$ cat src/rtl/ped_request_conditioner_if.sv
// Pedestrian request conditioner signal bundle.
// The conditioner uses the slave modport: it receives the raw button and the
// intersection's pedestrian_green and drives request, wait_lamp and the
// debounced button level. The master modport is the environment side.
interface ped_request_conditioner_if;
   logic button_raw;    // raw asynchronous push-button, may bounce
   logic ped_green;     // pedestrian_green fed back from the intersection
   logic request;       // to intersection pedestrian_button
   logic wait_lamp;     // "request registered, please wait"
   logic button_clean;  // debounced, synchronised button level

   modport master (
      output button_raw,
      output ped_green,
      input  request,
      input  wait_lamp,
      input  button_clean
   );

   modport slave (
      input  button_raw,
      input  ped_green,
      output request,
      output wait_lamp,
      output button_clean
   );
endinterface

$ cat src/rtl/ped_request_conditioner.sv
// Pedestrian push-button conditioner.
// Synchronises and debounces the raw button, turns each clean rising edge into
// a single latched request, and holds it until the intersection has shown the
// pedestrian green. Define PED_REQ_COOLDOWN_EN to build a post-service lockout
// (COOLDOWN state, counter and pending flag); without it, SERVING returns
// straight to IDLE when the green ends.
module ped_request_conditioner #(
   parameter int DEBOUNCE_CYCLES = 4,
   parameter int DEBOUNCE_W      = 4,
   parameter int COOLDOWN_CYCLES = 16,
   parameter int COOLDOWN_W      = 5
) (
   input  logic                       clock,
   input  logic                       reset,   // asynchronous, active-low
   ped_request_conditioner_if.slave   ped
);

   // Elaboration-time sanity check: counters must be able to hold their limits.
   if ((DEBOUNCE_CYCLES < 1) || ((2 ** DEBOUNCE_W) <= DEBOUNCE_CYCLES) ||
       (COOLDOWN_CYCLES < 1) || ((2 ** COOLDOWN_W) <= COOLDOWN_CYCLES)) begin : g_param_check
      $error("ped_request_conditioner: counter width too small for its limit");
   end

   // The debounce counter fires on the cycle it would reach DEBOUNCE_CYCLES,
   // i.e. when it currently holds DEBOUNCE_CYCLES-1.
   localparam logic [DEBOUNCE_W-1:0] DB_LAST = DEBOUNCE_W'(DEBOUNCE_CYCLES - 1);

   typedef enum logic [1:0] {
      S_IDLE     = 2'd0,
      S_PENDING  = 2'd1,
      S_SERVING  = 2'd2
`ifdef PED_REQ_COOLDOWN_EN
      ,S_COOLDOWN = 2'd3
`endif
   } state_t;

   logic                  sync1_reg;
   logic                  sync2_reg;
   logic                  clean_reg;
   logic                  clean_d_reg;
   logic [DEBOUNCE_W-1:0] db_cnt_reg;
   logic                  press;

   state_t                state_reg;
   state_t                state_next;
   logic                  request_reg;
   logic                  request_next;
   logic                  wait_lamp_reg;
   logic                  wait_lamp_next;

   // Two-flop synchroniser for the asynchronous button input.
   always_ff @(posedge clock or negedge reset) begin
      if (!reset) begin
         sync1_reg <= 1'b0;
         sync2_reg <= 1'b0;
      end else begin
         sync1_reg <= ped.button_raw;
         sync2_reg <= sync1_reg;
      end
   end

   // Debounce: clean level follows sync2 only after it has differed for
   // DEBOUNCE_CYCLES consecutive cycles; any agreement restarts the count.
   always_ff @(posedge clock or negedge reset) begin
      if (!reset) begin
         db_cnt_reg <= '0;
         clean_reg  <= 1'b0;
      end else if (sync2_reg == clean_reg) begin
         db_cnt_reg <= '0;
      end else if (db_cnt_reg == DB_LAST) begin
         db_cnt_reg <= '0;
         clean_reg  <= sync2_reg;
      end else begin
         db_cnt_reg <= db_cnt_reg + DEBOUNCE_W'(1);
      end
   end

   // Delayed clean level for rising-edge detection.
   always_ff @(posedge clock or negedge reset) begin
      if (!reset) begin
         clean_d_reg <= 1'b0;
      end else begin
         clean_d_reg <= clean_reg;
      end
   end

   // One-cycle pulse per debounced press; a held button yields only one.
   assign press = clean_reg & ~clean_d_reg;

`ifdef PED_REQ_COOLDOWN_EN
   localparam logic [COOLDOWN_W-1:0] COOL_LAST = COOLDOWN_W'(COOLDOWN_CYCLES - 1);

   logic [COOLDOWN_W-1:0] cool_cnt_reg;
   logic                  pending_reg;
   logic                  pending_next;
   logic                  cool_done;

   assign cool_done = (state_reg == S_COOLDOWN) && (cool_cnt_reg == COOL_LAST);

   // Lockout timer: runs 0..COOLDOWN_CYCLES-1 while in COOLDOWN, idles at 0.
   always_ff @(posedge clock or negedge reset) begin
      if (!reset) begin
         cool_cnt_reg <= '0;
      end else if ((state_reg == S_COOLDOWN) && !cool_done) begin
         cool_cnt_reg <= cool_cnt_reg + COOLDOWN_W'(1);
      end else begin
         cool_cnt_reg <= '0;
      end
   end

   // Remember a press made during the lockout; consumed at expiry.
   always_comb begin
      pending_next = pending_reg;
      if (state_reg == S_COOLDOWN) begin
         if (cool_done) begin
            pending_next = 1'b0;
         end else if (press) begin
            pending_next = 1'b1;
         end
      end
   end

   // Pending flag register.
   always_ff @(posedge clock or negedge reset) begin
      if (!reset) begin
         pending_reg <= 1'b0;
      end else begin
         pending_reg <= pending_next;
      end
   end
`endif

   // FSM state and registered outputs (decoded from the next state).
   always_ff @(posedge clock or negedge reset) begin
      if (!reset) begin
         state_reg     <= S_IDLE;
         request_reg   <= 1'b0;
         wait_lamp_reg <= 1'b0;
      end else begin
         state_reg     <= state_next;
         request_reg   <= request_next;
         wait_lamp_reg <= wait_lamp_next;
      end
   end

   // Next-state logic; presses outside IDLE (and COOLDOWN) are dropped.
   always_comb begin
      state_next = state_reg;
      case (state_reg)
         S_IDLE: begin
            if (press) begin
               state_next = S_PENDING;
            end
         end
         S_PENDING: begin
            if (ped.ped_green) begin
               state_next = S_SERVING;
            end
         end
         S_SERVING: begin
            if (!ped.ped_green) begin
`ifdef PED_REQ_COOLDOWN_EN
               state_next = S_COOLDOWN;
`else
               state_next = S_IDLE;
`endif
            end
         end
`ifdef PED_REQ_COOLDOWN_EN
         S_COOLDOWN: begin
            if (cool_done) begin
               state_next = (pending_reg || press) ? S_PENDING : S_IDLE;
            end
         end
`endif
         default: state_next = S_IDLE;
      endcase
   end

   // Output decode from the next state so outputs align with the state.
   always_comb begin
      request_next   = (state_next == S_PENDING);
      wait_lamp_next = (state_next == S_PENDING);
`ifdef PED_REQ_COOLDOWN_EN
      if (state_next == S_COOLDOWN) begin
         wait_lamp_next = pending_next;
      end
`endif
   end

   assign ped.request      = request_reg;
   assign ped.wait_lamp    = wait_lamp_reg;
   assign ped.button_clean = clean_reg;

endmodule
$ cat src/flat_wrapper.sv
// flat-port wrapper written by rule: the top's interface ports become plain ports
module ped_request_conditioner_flat 
#(
   parameter int DEBOUNCE_CYCLES = 4,
   parameter int DEBOUNCE_W      = 4,
   parameter int COOLDOWN_CYCLES = 16,
   parameter int COOLDOWN_W      = 5
)
  (clock, reset, ped_button_raw, ped_ped_green, ped_request, ped_wait_lamp, ped_button_clean);
  ped_request_conditioner_if ped_i ();
  input  logic clock;
  input  logic reset;
  input wire logic [$bits(ped_i.button_raw)-1:0] ped_button_raw;
  input wire logic [$bits(ped_i.ped_green)-1:0] ped_ped_green;
  output wire logic [$bits(ped_i.request)-1:0] ped_request;
  output wire logic [$bits(ped_i.wait_lamp)-1:0] ped_wait_lamp;
  output wire logic [$bits(ped_i.button_clean)-1:0] ped_button_clean;
  assign ped_i.button_raw = ped_button_raw;
  assign ped_i.ped_green = ped_ped_green;
  assign ped_request = ped_i.request;
  assign ped_wait_lamp = ped_i.wait_lamp;
  assign ped_button_clean = ped_i.button_clean;
  ped_request_conditioner #(.DEBOUNCE_CYCLES(DEBOUNCE_CYCLES), .DEBOUNCE_W(DEBOUNCE_W), .COOLDOWN_CYCLES(COOLDOWN_CYCLES), .COOLDOWN_W(COOLDOWN_W)) u_core (.clock(clock), .reset(reset), .ped(ped_i));
endmodule
$ cat config.mk
export PLATFORM = asap7
export DESIGN_NAME = ped_request_conditioner_flat
export DESIGN_NICKNAME = d
export VERILOG_FILES = /design/src/rtl/ped_request_conditioner_if.sv /design/src/rtl/ped_request_conditioner.sv /design/src/flat_wrapper.sv
export SDC_FILE = /design/constraint.sdc
export NUM_CORES = 1
export LEC_CHECK = 0
export BUFFER_PORTS_ARGS = -buffer_cell BUFx3_ASAP7_75t_R
export CORE_AREA = 1 1 5.1 5.3
export CORNER = TC
export CTS_BUF_LIST = BUFx2_ASAP7_75t_R
export DETAILED_ROUTE_END_ITERATION = 7
export DIE_AREA = 0 0 6.1 6.3
export PLACE_DENSITY = 0.66
export SLEW_MARGIN = 40
export SYNTH_ARGS = -nofsm -noshare
export SYNTH_HDL_FRONTEND = slang
export SYNTH_SLANG_ARGS = --single-unit
$ cat constraint.sdc
# times in ps, capacitances in fF
create_clock -name clock -period 455 [get_ports clock]
set_input_delay 91 -clock clock [delete_from_list [all_inputs] [get_ports clock]]
set_output_delay 91 -clock clock [all_outputs]
set_load 10 [all_outputs]
==> impl_metrics.toml, run 1 <==
[routing]
drtPass1Iterations = 2
antenna_left = 0
drc = 0
vias_per_cell = 4.30
vias = 357
first_iter_violations = 7
detail_route.wl_per_cell_um = 1.00
routed_wl_um = 83

[cts]
clk_pin_slew_worst_paths_ps = 17
ctsHoldBuffers = 0
cts_tree = "built"
cts-root-buf = "BUFx2"
ctsResizeCount = 0
clk_path_buf_depth = 2
post_cts.repair.setup_buffers = 0
insertion_delay_ps = 38
htreeDepth = 1
cts.sinks = 10
cts_buffers = 3

[yosys]
synth_area_leaders = "DFFASRHQNx1 61%, XOR2x2 7.7%, OA21x2 4.9%"
syn_inst = 36
syn-mean-instance-area_um2 = 0.174
synth_cell_types = 15
synth_top_area_cell = "DFFASRHQNx1"
syn-cell-area_um2 = 6.26
ys_seq_area_share_pct = 60.6
synth_warnings = 1
ys_ff_latch = 10
synth.top_cell.area_share_pct = 60.6

[worst_setup_path]
reg2reg_slack_ps = 289
crit_required_ps = 364
worstPathCellList = "INVx1, BUFx3"
start_kind = "register"
worstPathArrival_ps = 166
crit_path_max_incr_delay_ps = 74
path_buf_inv = 2
crit_path_end_kind = "output port"
path_class = "register to output port"
cp_top_family = "flip-flops"
cp_max_fo = 4
worst_path_max_delay_cell = "DFFASRHQNx1"

[timing]
rsz0062_at_grt = "no"
worstMarginPinSlew_ps = 52.6
hold_viol = 0
maxSlewHeadroom_pct = 83.6
setup_viol_count_final = 0
fin_crit_sh_pct = 56.6
finalCriticalPeriod_ps = 257
hold_ws_ps = 44.7
max_freq_mhz = 3890
finClkSkew_ps = 2.20
slew_viol_final = 0
fin_setup_tns_ps = 0

[die]
die_h_um = 6.30
start_util_pct = 38.1
pin_count = 7
die_x_um = 6.10
dieArea_um2 = 38.4
core_um2 = 16.4
fp-row-count = 15

[power]
p_comb_share_pct = 43.3
p_sw_w = 0.0000381
p_sw_share_pct = 39.8
power_frac_clock_pct = 15.2
p_int_w = 0.0000576
totalPowerFinal_w = 0.0000957
ir_drop_mv = 1.90
power_leakage_nw = 4.83
seqPwrFrac_pct = 41.4
p_per_area_nw_per_um2 = 11700

[finish]
seqCellArea_um2 = 3.79
diodes = 0
largest_reg_flops = 4
area_delta_synth_final_pct = 31.0
fill_cells = 87
drive_gt1_share_pct = 41.5
multiInputGateArea_um2 = 2.08
nets = 59

[global_route]
globalRouteOverflowTotal = 0
m3_usage_pct = 5.13
grt_use_total_pct = 3.23
grt_use_m4_pct = 2.06
grt_pass1_wl_um = 141
grt-busiest-layer = "M2"
grt_max_degree = 11
use_m2_pct = 6.62
grt_pass1_vias = 329

[placement]
dp_hpwl_um = 62.8
port_buffers = 6
place.gp.congestion = 0.476

[worst_hold_path]
hold_path_class = "input port to asynchronous set/reset pin"

[outcome]
outcome = "completed"

[job]
cap_violations = 0
## cells in the mapped netlist (all sizes together)
master / number
TIEHI: 1
NOR2: 3
DFFASRHQN: 10
AND2: 3
AND3: 3
AOI21: 2
INV: 5
BUF: 1
XOR2: 3
OR4: 1
OA21: 3
AND4: 1
## per-layer routing
| layer | vias to the layer above | part of all wire (%) | wire length [um] |
|---|---|---|---|
| M1 | 137 | - | - |
| M2 | 198 | 37 | 31 |
| M3 | 17 | 47 | 39 |
| M4 | 5 | 9.6 | 8 |
| M5 | 0 | 3.6 | 3 |
| M6 | 0 | 0 | 0 |
| M7 | - | 0 | 0 |
## area by class of cell
cell class	instances	area share, %
Clock buffer	3	2.67
Multi-Input combinational cell	19	25.4
Tie cell	10	5.34
Timing Repair Buffer	6	6.41
Sequential cell	10	46.3
Inverter	5	3.20
Tap cell	30	10.7
## final timing paths
check	from	to	cells past startpoint
setup / recovery	u_core.state_reg[0]$_DFF_PN0_	ped_request	2
hold / removal	reset	u_core.clean_d_reg$_DFF_PN0_	1
setup reg to reg	u_core.db_cnt_reg[0]$_DFF_PN0_	u_core.db_cnt_reg[2]$_DFF_PN0_	3
hold reg to reg	u_core.sync1_reg$_DFF_PN0_	u_core.sync2_reg$_DFF_PN0_	1
max in group asynchronous	reset	u_core.sync2_reg$_DFF_PN0_	1
min in group clock	u_core.sync1_reg$_DFF_PN0_	u_core.sync2_reg$_DFF_PN0_	1
## cells by family (layout without fill, tap and decap cells)
family / count (synthesis) / after routing / share of synthesized area [%]
buffers and inverters: 6 / 14 / 5.36
and+or+nand+nor: 11 / 11 / 17.0
AOI/OAI and AO/OA: 5 / 5 / 8.62
xor gates and xnor gates: 3 / 3 / 7.69
DFF: 10 / 10 / 60.6
other: 1 / 10 / 0.699
## placed cells by master (no fill, tap or decap)
cell         synthesis  routed
AND2x2               3       3
AND3x1               3       3
AND4x2               1       1
AOI21x1              2       2
BUFx2                1       3
BUFx3                0       6
DFFASRHQNx1         10      10
INVx1                3       3
INVx2                1       1
INVx3                1       1
NOR2x1               2       2
NOR2x2               1       1
OA21x2               3       3
OR4x1                1       1
TIEHIx1              1      10
XOR2x2               3       3
## power by group through the flow
stage / Clock, W / Sequential, W / Combinational (W)
6_report: 0.0000146 / 0.0000397 / 0.0000415
5_1_grt: 0.0000160 / 0.0000405 / 0.0000431
4_1_cts: 0.0000149 / 0.0000397 / 0.0000418
3_5_place_dp: 0 / 0.0000402 / 0.0000414
3_3_place_gp: 0 / 0.0000401 / 0.0000413
2_1_floorplan: 0 / 0.0000395 / 0.0000348
## stage by stage
| stage | instance area [um2] | worst slack [ps] | utilization (%) | std cells |
|---|---|---|---|---|
| 2_1_floorplan | 6.65 | 183 | - | 45 |
| 4_1_cts | 8.19 | 196 | 50.0 | 83 |
| 3_5_place_dp | 7.98 | 241 | 48.6 | 80 |
| 3_3_place_gp | 7.98 | 243 | 48.6 | 80 |
| 6_report | 8.19 | 198 | 50.0 | 83 |
| 5_1_grt | 8.19 | 189 | 50.0 | 83 |
(Power assumes the default switching activity.)
==> inputs of run 2 (changes only) <==
--- a/config.mk
+++ b/config.mk
@@ -5,13 +5,14 @@
 export SDC_FILE = /design/constraint.sdc
 export NUM_CORES = 1
 export LEC_CHECK = 0
+export ABC_AREA = 1
 export BUFFER_PORTS_ARGS = -buffer_cell BUFx3_ASAP7_75t_R
 export CORE_AREA = 1 1 5.1 5.3
 export CORNER = TC
 export CTS_BUF_LIST = BUFx2_ASAP7_75t_R
 export DETAILED_ROUTE_END_ITERATION = 7
 export DIE_AREA = 0 0 6.1 6.3
-export PLACE_DENSITY = 0.66
+export PLACE_DENSITY = 0.7
 export SLEW_MARGIN = 40
 export SYNTH_ARGS = -nofsm -noshare
 export SYNTH_HDL_FRONTEND = slang
==> constraint.sdc (replaced) <==
# times in ps, capacitances in fF
create_clock -name clock -period 240 [get_ports clock]
set_input_delay 48 -clock clock [delete_from_list [all_inputs] [get_ports clock]]
set_output_delay 48 -clock clock [all_outputs]
set_load 10 [all_outputs]
==> impl_metrics.toml, run 2 <==
[routing]
detail_route.wl_per_cell_um = 0.912
vias = 365
drtPass1Iterations = 2
first_iter_violations = 1
antenna_left = 0
routed_wl_um = 83
drc = 0
vias_per_cell = 4.01

[worst_setup_path]
worstPathCellList = "INVx1, BUFx3"
worstPathArrival_ps = 171
crit_path_max_incr_delay_ps = 71
r2r-start = "u_core.db_cnt_reg[0]$_DFF_PN0_"
path_class = "register to output port"
reg2reg_to = "u_core.db_cnt_reg[2]$_DFF_PN0_"
crit_path_end_kind = "output port"
setup.worst_path.start = "u_core.ped.button_clean$_DFFE_PN0P_"
worst_path_max_delay_cell = "DFFASRHQNx1"
cp_max_fo = 3
reg2reg_depth = 3
reg2reg_slack_ps = 68
crit_required_ps = 192
start_kind = "register"

[die]
fp-row-count = 15
die_x_um = 6.10
core_um2 = 16.4
start_util_pct = 41.8
pin_count = 7
dieArea_um2 = 38.4
die_h_um = 6.30

[timing]
rsz0062_at_grt = "no"
hold_viol = 0
max_freq_mhz = 4580
worstMarginPinSlew_ps = 59.6
setup_viol_count_final = 0
slew_viol_final = 0
fin_crit_sh_pct = 91.1
maxSlewHeadroom_pct = 81.4
finClkSkew_ps = 2.15
fin_setup_tns_ps = 0
finalCriticalPeriod_ps = 219

[yosys]
synthSimpleGateAreaFrac_pct = 20.2
synth.top_cell.area_share_pct = 55.3
synth_warnings = 1
ys_top_cells_by_count = "10 x DFFASRHQNx1, 8 x INVx1, 3 x AND2x2"
synth_top_area_cell = "DFFASRHQNx1"
synth.most_common_cell = "DFFASRHQNx1"
ys_ff_latch = 10
synthXorXnorAreaFrac_pct = 5.11
syn_inst = 43
synth_comb_area_leader = "simple AND/OR/NAND/NOR gates"
syn-mean-instance-area_um2 = 0.159
ys_seq_area_share_pct = 55.3
synth_area_leaders = "DFFASRHQNx1 55%, INVx1 5.1%, XOR2x1 5.1%"
synth-compound-area-share_pct = 10.9
synth_cell_types = 17
synth_fa_ha_area_share_pct = 0
syn-cell-area_um2 = 6.85
async_flop_share_pct = 100
ys.flop_type = "DFFASRHQNx1"

[worst_hold_path]
min_to = "u_core.sync1_reg$_DFF_PN0_"
hp-start = "ped_button_raw"
hold_path_class = "input port to register"
holdPathStages = 1

[finish]
drive_gt1_share_pct = 32.8
area_delta_synth_final_pct = 29.4
layout_common_cells = "10 x DFFASRHQNx1, 10 x TIEHIx1, 8 x INVx1"
fill_cells = 88
multiInputGateArea_um2 = 2.48
seqCellArea_um2 = 3.79
largest_reg_flops = 4
diodes = 0
nets = 67

[placement]
port_buffers = 6
dp_hpwl_um = 65.9
place.gp.congestion = 0.458

[cts]
post_cts.repair.setup_buffers = 0
ctsResizeCount = 0
clk_pin_slew_worst_paths_ps = 18
htreeDepth = 1
cts.sinks = 10
cts_tree = "built"
clk_path_buf_depth = 2
insertion_delay_ps = 38
cts-root-buf = "BUFx2"
cts_buffers = 3

[power]
power_leakage_nw = 5.01
totalPowerFinal_w = 0.000203
p_per_area_nw_per_um2 = 22900
ir_drop_mv = 6.22

[job]
cap_violations = 0

[global_route]
grt_pass1_wl_um = 149
globalRouteOverflowTotal = 0
grt_use_total_pct = 3.22
grt_max_degree = 11
grt_pass1_vias = 371

[outcome]
outcome = "completed"
-- run 2: changes by cell type in the layout (fill, tap and decap cells not counted), moves of 2 or more --
| cell | before | now |
|---|---|---|
| INVx1 | 3 | 8 |
| XOR2x2 | 3 | 0 |
| NAND3x1 | 0 | 2 |
| OAI21x1 | 0 | 2 |
| XOR2x1 | 0 | 2 |
| OA21x2 | 3 | 1 |
| NAND2x1 | 0 | 2 |
| AND3x1 | 3 | 0 |
| AO21x1 | 0 | 2 |
-- run 2: repair_timing --
action | CTS | global route
endpoints found under the setup margin | 0 | 0
hold buffers | 0 | 1
endpoints found under the hold margin | 0 | 5
-- run 2: logic make-up after synthesis --
group | after synthesis
other | 1
AND/OR/NAND/NOR | 12
buffers and inverters | 11
AO/OA/AOI/OAI | 7
flip-flops | 10
XOR/XNOR | 2
-- run 2: critical path, delay by kind of cell, from the launching register on --
kind                   cells  cell delay, ps
flip-flops                 1              71
buffers and inverters      2              60
-- run 2: area by class of cell --
cell class | instances | share of cell area, %
Sequential cell | 10 | 42.8
Clock buffer | 3 | 2.47
Tie cell | 10 | 4.93
Multi-Input combinational cell | 21 | 28.0
Tap cell | 30 | 9.87
Timing Repair Buffer | 7 | 6.74
Inverter | 10 | 5.26
-- run 2: report_power, final --
group,internal [W],switching [W]
logic,0.0000365,0.0000588
clock network,0.0000129,0.0000149
registers,0.0000628,0.0000168
total,0.000112,0.0000905
-- run 2: per-layer routing --
layer	track usage [%]	share of wire, %	vias to the layer above	wire length [um]
M2	6.47	37	192	31
M5	1.63	2.4	0	2
M7	0	0	-	0
M3	5.37	47	18	39
M1	-	-	150	-
M4	2.75	12	5	10
M6	0	0	0	0
-- run 2: worst max path at each step --
stage                             endpoint  slack [ps]  cells after the start
after floorplan              ped_wait_lamp          48                      2
after global placement    ped_button_clean          67                      2
after detailed placement  ped_button_clean          65                      2
after CTS                 ped_button_clean          20                      2
after global routing      ped_button_clean          15                      2
final                     ped_button_clean          21                      2
-- run 2: stage by stage --
stage / cells / hold WS (ps) / area [um2] / setup slack (ps) / utilization, %
floorplan: 52 / 26.8 / 7.25 / 47.9 / -
global placement: 87 / 45.8 / 8.57 / 67.1 / 52.3
detailed placement: 87 / 46.0 / 8.57 / 64.8 / 52.3
CTS: 90 / 1.49 / 8.79 / 20.2 / 53.6
global route: 91 / 6.09 / 8.86 / 14.5 / 54.0
finish: 91 / 8.29 / 8.86 / 21.4 / 54.0
==> inputs of run 3 (changes only) <==
--- a/config.mk
+++ b/config.mk
@@ -12,7 +12,7 @@
 export CTS_BUF_LIST = BUFx2_ASAP7_75t_R
 export DETAILED_ROUTE_END_ITERATION = 7
 export DIE_AREA = 0 0 6.1 6.3
-export PLACE_DENSITY = 0.7
+export PLACE_DENSITY = 0.73
 export SLEW_MARGIN = 40
 export SYNTH_ARGS = -nofsm -noshare
 export SYNTH_HDL_FRONTEND = slang
==> impl_metrics.toml, run 3 (synthesis results as in run 2) <==
[outcome]
outcome = "completed"

[power]
p_per_area_nw_per_um2 = 22900
p_comb_share_pct = 47.2
seqPwrFrac_pct = 39.2
p_int_w = 0.000112
totalPowerFinal_w = 0.000203
p_sw_share_pct = 44.7
p_sw_w = 0.0000908
power_leakage_nw = 5.01
power_frac_clock_pct = 13.6
ir_drop_mv = 6.04

[routing]
drtPass1Iterations = 2
routed_wl_um = 88
drc = 0
first_iter_violations = 1
vias_per_cell = 4.26
vias = 388
antenna_left = 0
detail_route.wl_per_cell_um = 0.967

[finish]
layout.cells.non_filler = 91
fill_cells = 88
diodes = 0
largest_reg_flops = 4
layout_common_cells = "10 x DFFASRHQNx1, 10 x TIEHIx1, 8 x INVx1"
nets = 67
drive_gt1_share_pct = 32.8
post-route-cell-area_um2 = 8.86
area_delta_synth_final_pct = 29.4

[timing]
fin_crit_sh_pct = 90.9
setup_viol_count_final = 0
hold_viol = 0
maxSlewHeadroom_pct = 81.1
worstMarginPinSlew_ps = 60.4
rsz0062_at_grt = "no"
finalCriticalPeriod_ps = 218
max_freq_mhz = 4580
finClkSkew_ps = 2.39
slew_viol_final = 0
hold_ws_ps = 9.08
fin_setup_tns_ps = 0

[cts]
cts.sinks = 10
ctsResizeCount = 0
insertion_delay_ps = 38
clk_path_buf_depth = 2
cts-root-buf = "BUFx2"
htreeDepth = 1
ctsHoldBuffers = 0
post_cts.repair.setup_buffers = 0
cts_buffers = 3
clk_pin_slew_worst_paths_ps = 17
cts_tree = "built"

[die]
fp-row-count = 15
die_x_um = 6.10
dieArea_um2 = 38.4
die_h_um = 6.30
core_um2 = 16.4
start_util_pct = 41.8
pin_count = 7

[global_route]
grt_use_total_pct = 3.44
globalRouteOverflowTotal = 0
grt_pass1_wl_um = 156
grt_pass1_vias = 378
grt_max_degree = 11

[worst_setup_path]
worstPathArrival_ps = 170
crit_required_ps = 192
path_class = "register to output port"
crit_path_end_kind = "output port"
start_kind = "register"
reg2reg_slack_ps = 66
cp_max_fo = 3

[placement]
dp_hpwl_um = 75.1
place.gp.congestion = 0.464
placed_area_um2 = 8.57
dp.cells = 87
port_buffers = 6

[worst_hold_path]
hold_path_class = "input port to register"

[job]
cap_violations = 0
-- run 3: cell counts in the layout (fill, tap and decap cells not counted) --
No cell type changed its count.
-- run 3: layer usage --
| layer | vias to the layer above | share of wire, % | wire, um | GRT usage (%) |
|---|---|---|---|---|
| M6 | 0 | 0 | 0 | 0 |
| M4 | 9 | 5.7 | 5 | 2.29 |
| M1 | 150 | - | - | - |
| M5 | 0 | 2.3 | 2 | 1.85 |
| M7 | - | 0 | 0 | 0 |
| M2 | 219 | 36 | 32 | 6.47 |
| M3 | 10 | 52 | 46 | 6.43 |
-- run 3: cell type report --
| type | count | area, um2 | share of cell area, % |
|---|---|---|---|
| flip-flops and latches | 10 | 3.79 | 42.8 |
| repair buffers | 7 | 0.598 | 6.74 |
| multi-input cells | 21 | 2.48 | 28.0 |
| tie cells | 10 | 0.437 | 4.93 |
| clock buffers | 3 | 0.219 | 2.47 |
| inverters | 10 | 0.467 | 5.26 |
| well taps | 30 | 0.875 | 9.87 |
-- run 3: worst max-delay path: stages, from the launching register on --
cell and delay, ps:
DFFASRHQNx1 71, INVx1 25, BUFx3 35
-- run 3: final timing paths --
kind / from / endpoint / depth (start not counted)
max in group asynchronous: reset / u_core.sync2_reg$_DFF_PN0_ / 2
min reg2reg: u_core.sync1_reg$_DFF_PN0_ / u_core.sync2_reg$_DFF_PN0_ / 1
max reg2reg: u_core.db_cnt_reg[0]$_DFF_PN0_ / u_core.ped.button_clean$_DFFE_PN0P_ / 3
max: u_core.ped.button_clean$_DFFE_PN0P_ / ped_button_clean / 2
min: ped_button_raw / u_core.sync1_reg$_DFF_PN0_ / 1
min in group asynchronous: reset / u_core.db_cnt_reg[1]$_DFF_PN0_ / 2
-- run 3: per-stage QoR --
step                setup slack (ps)  utilization, %
floorplan                       47.9               -
global placement                67.4            52.3
detailed placement              65.4            52.3
CTS                             20.9            53.6
global route                    15.5            54.0
finish                          21.7            54.0
-- run 3: power by group through the flow --
stage | Clock [W] | Combinational, W | Sequential [W]
detailed placement | 0 | 0.0000963 | 0.0000809
finish | 0.0000276 | 0.0000958 | 0.0000796
global route | 0.0000301 | 0.000100 | 0.0000808
global placement | 0 | 0.0000956 | 0.0000804
floorplan | 0 | 0.0000829 | 0.0000792
CTS | 0.0000281 | 0.0000966 | 0.0000798
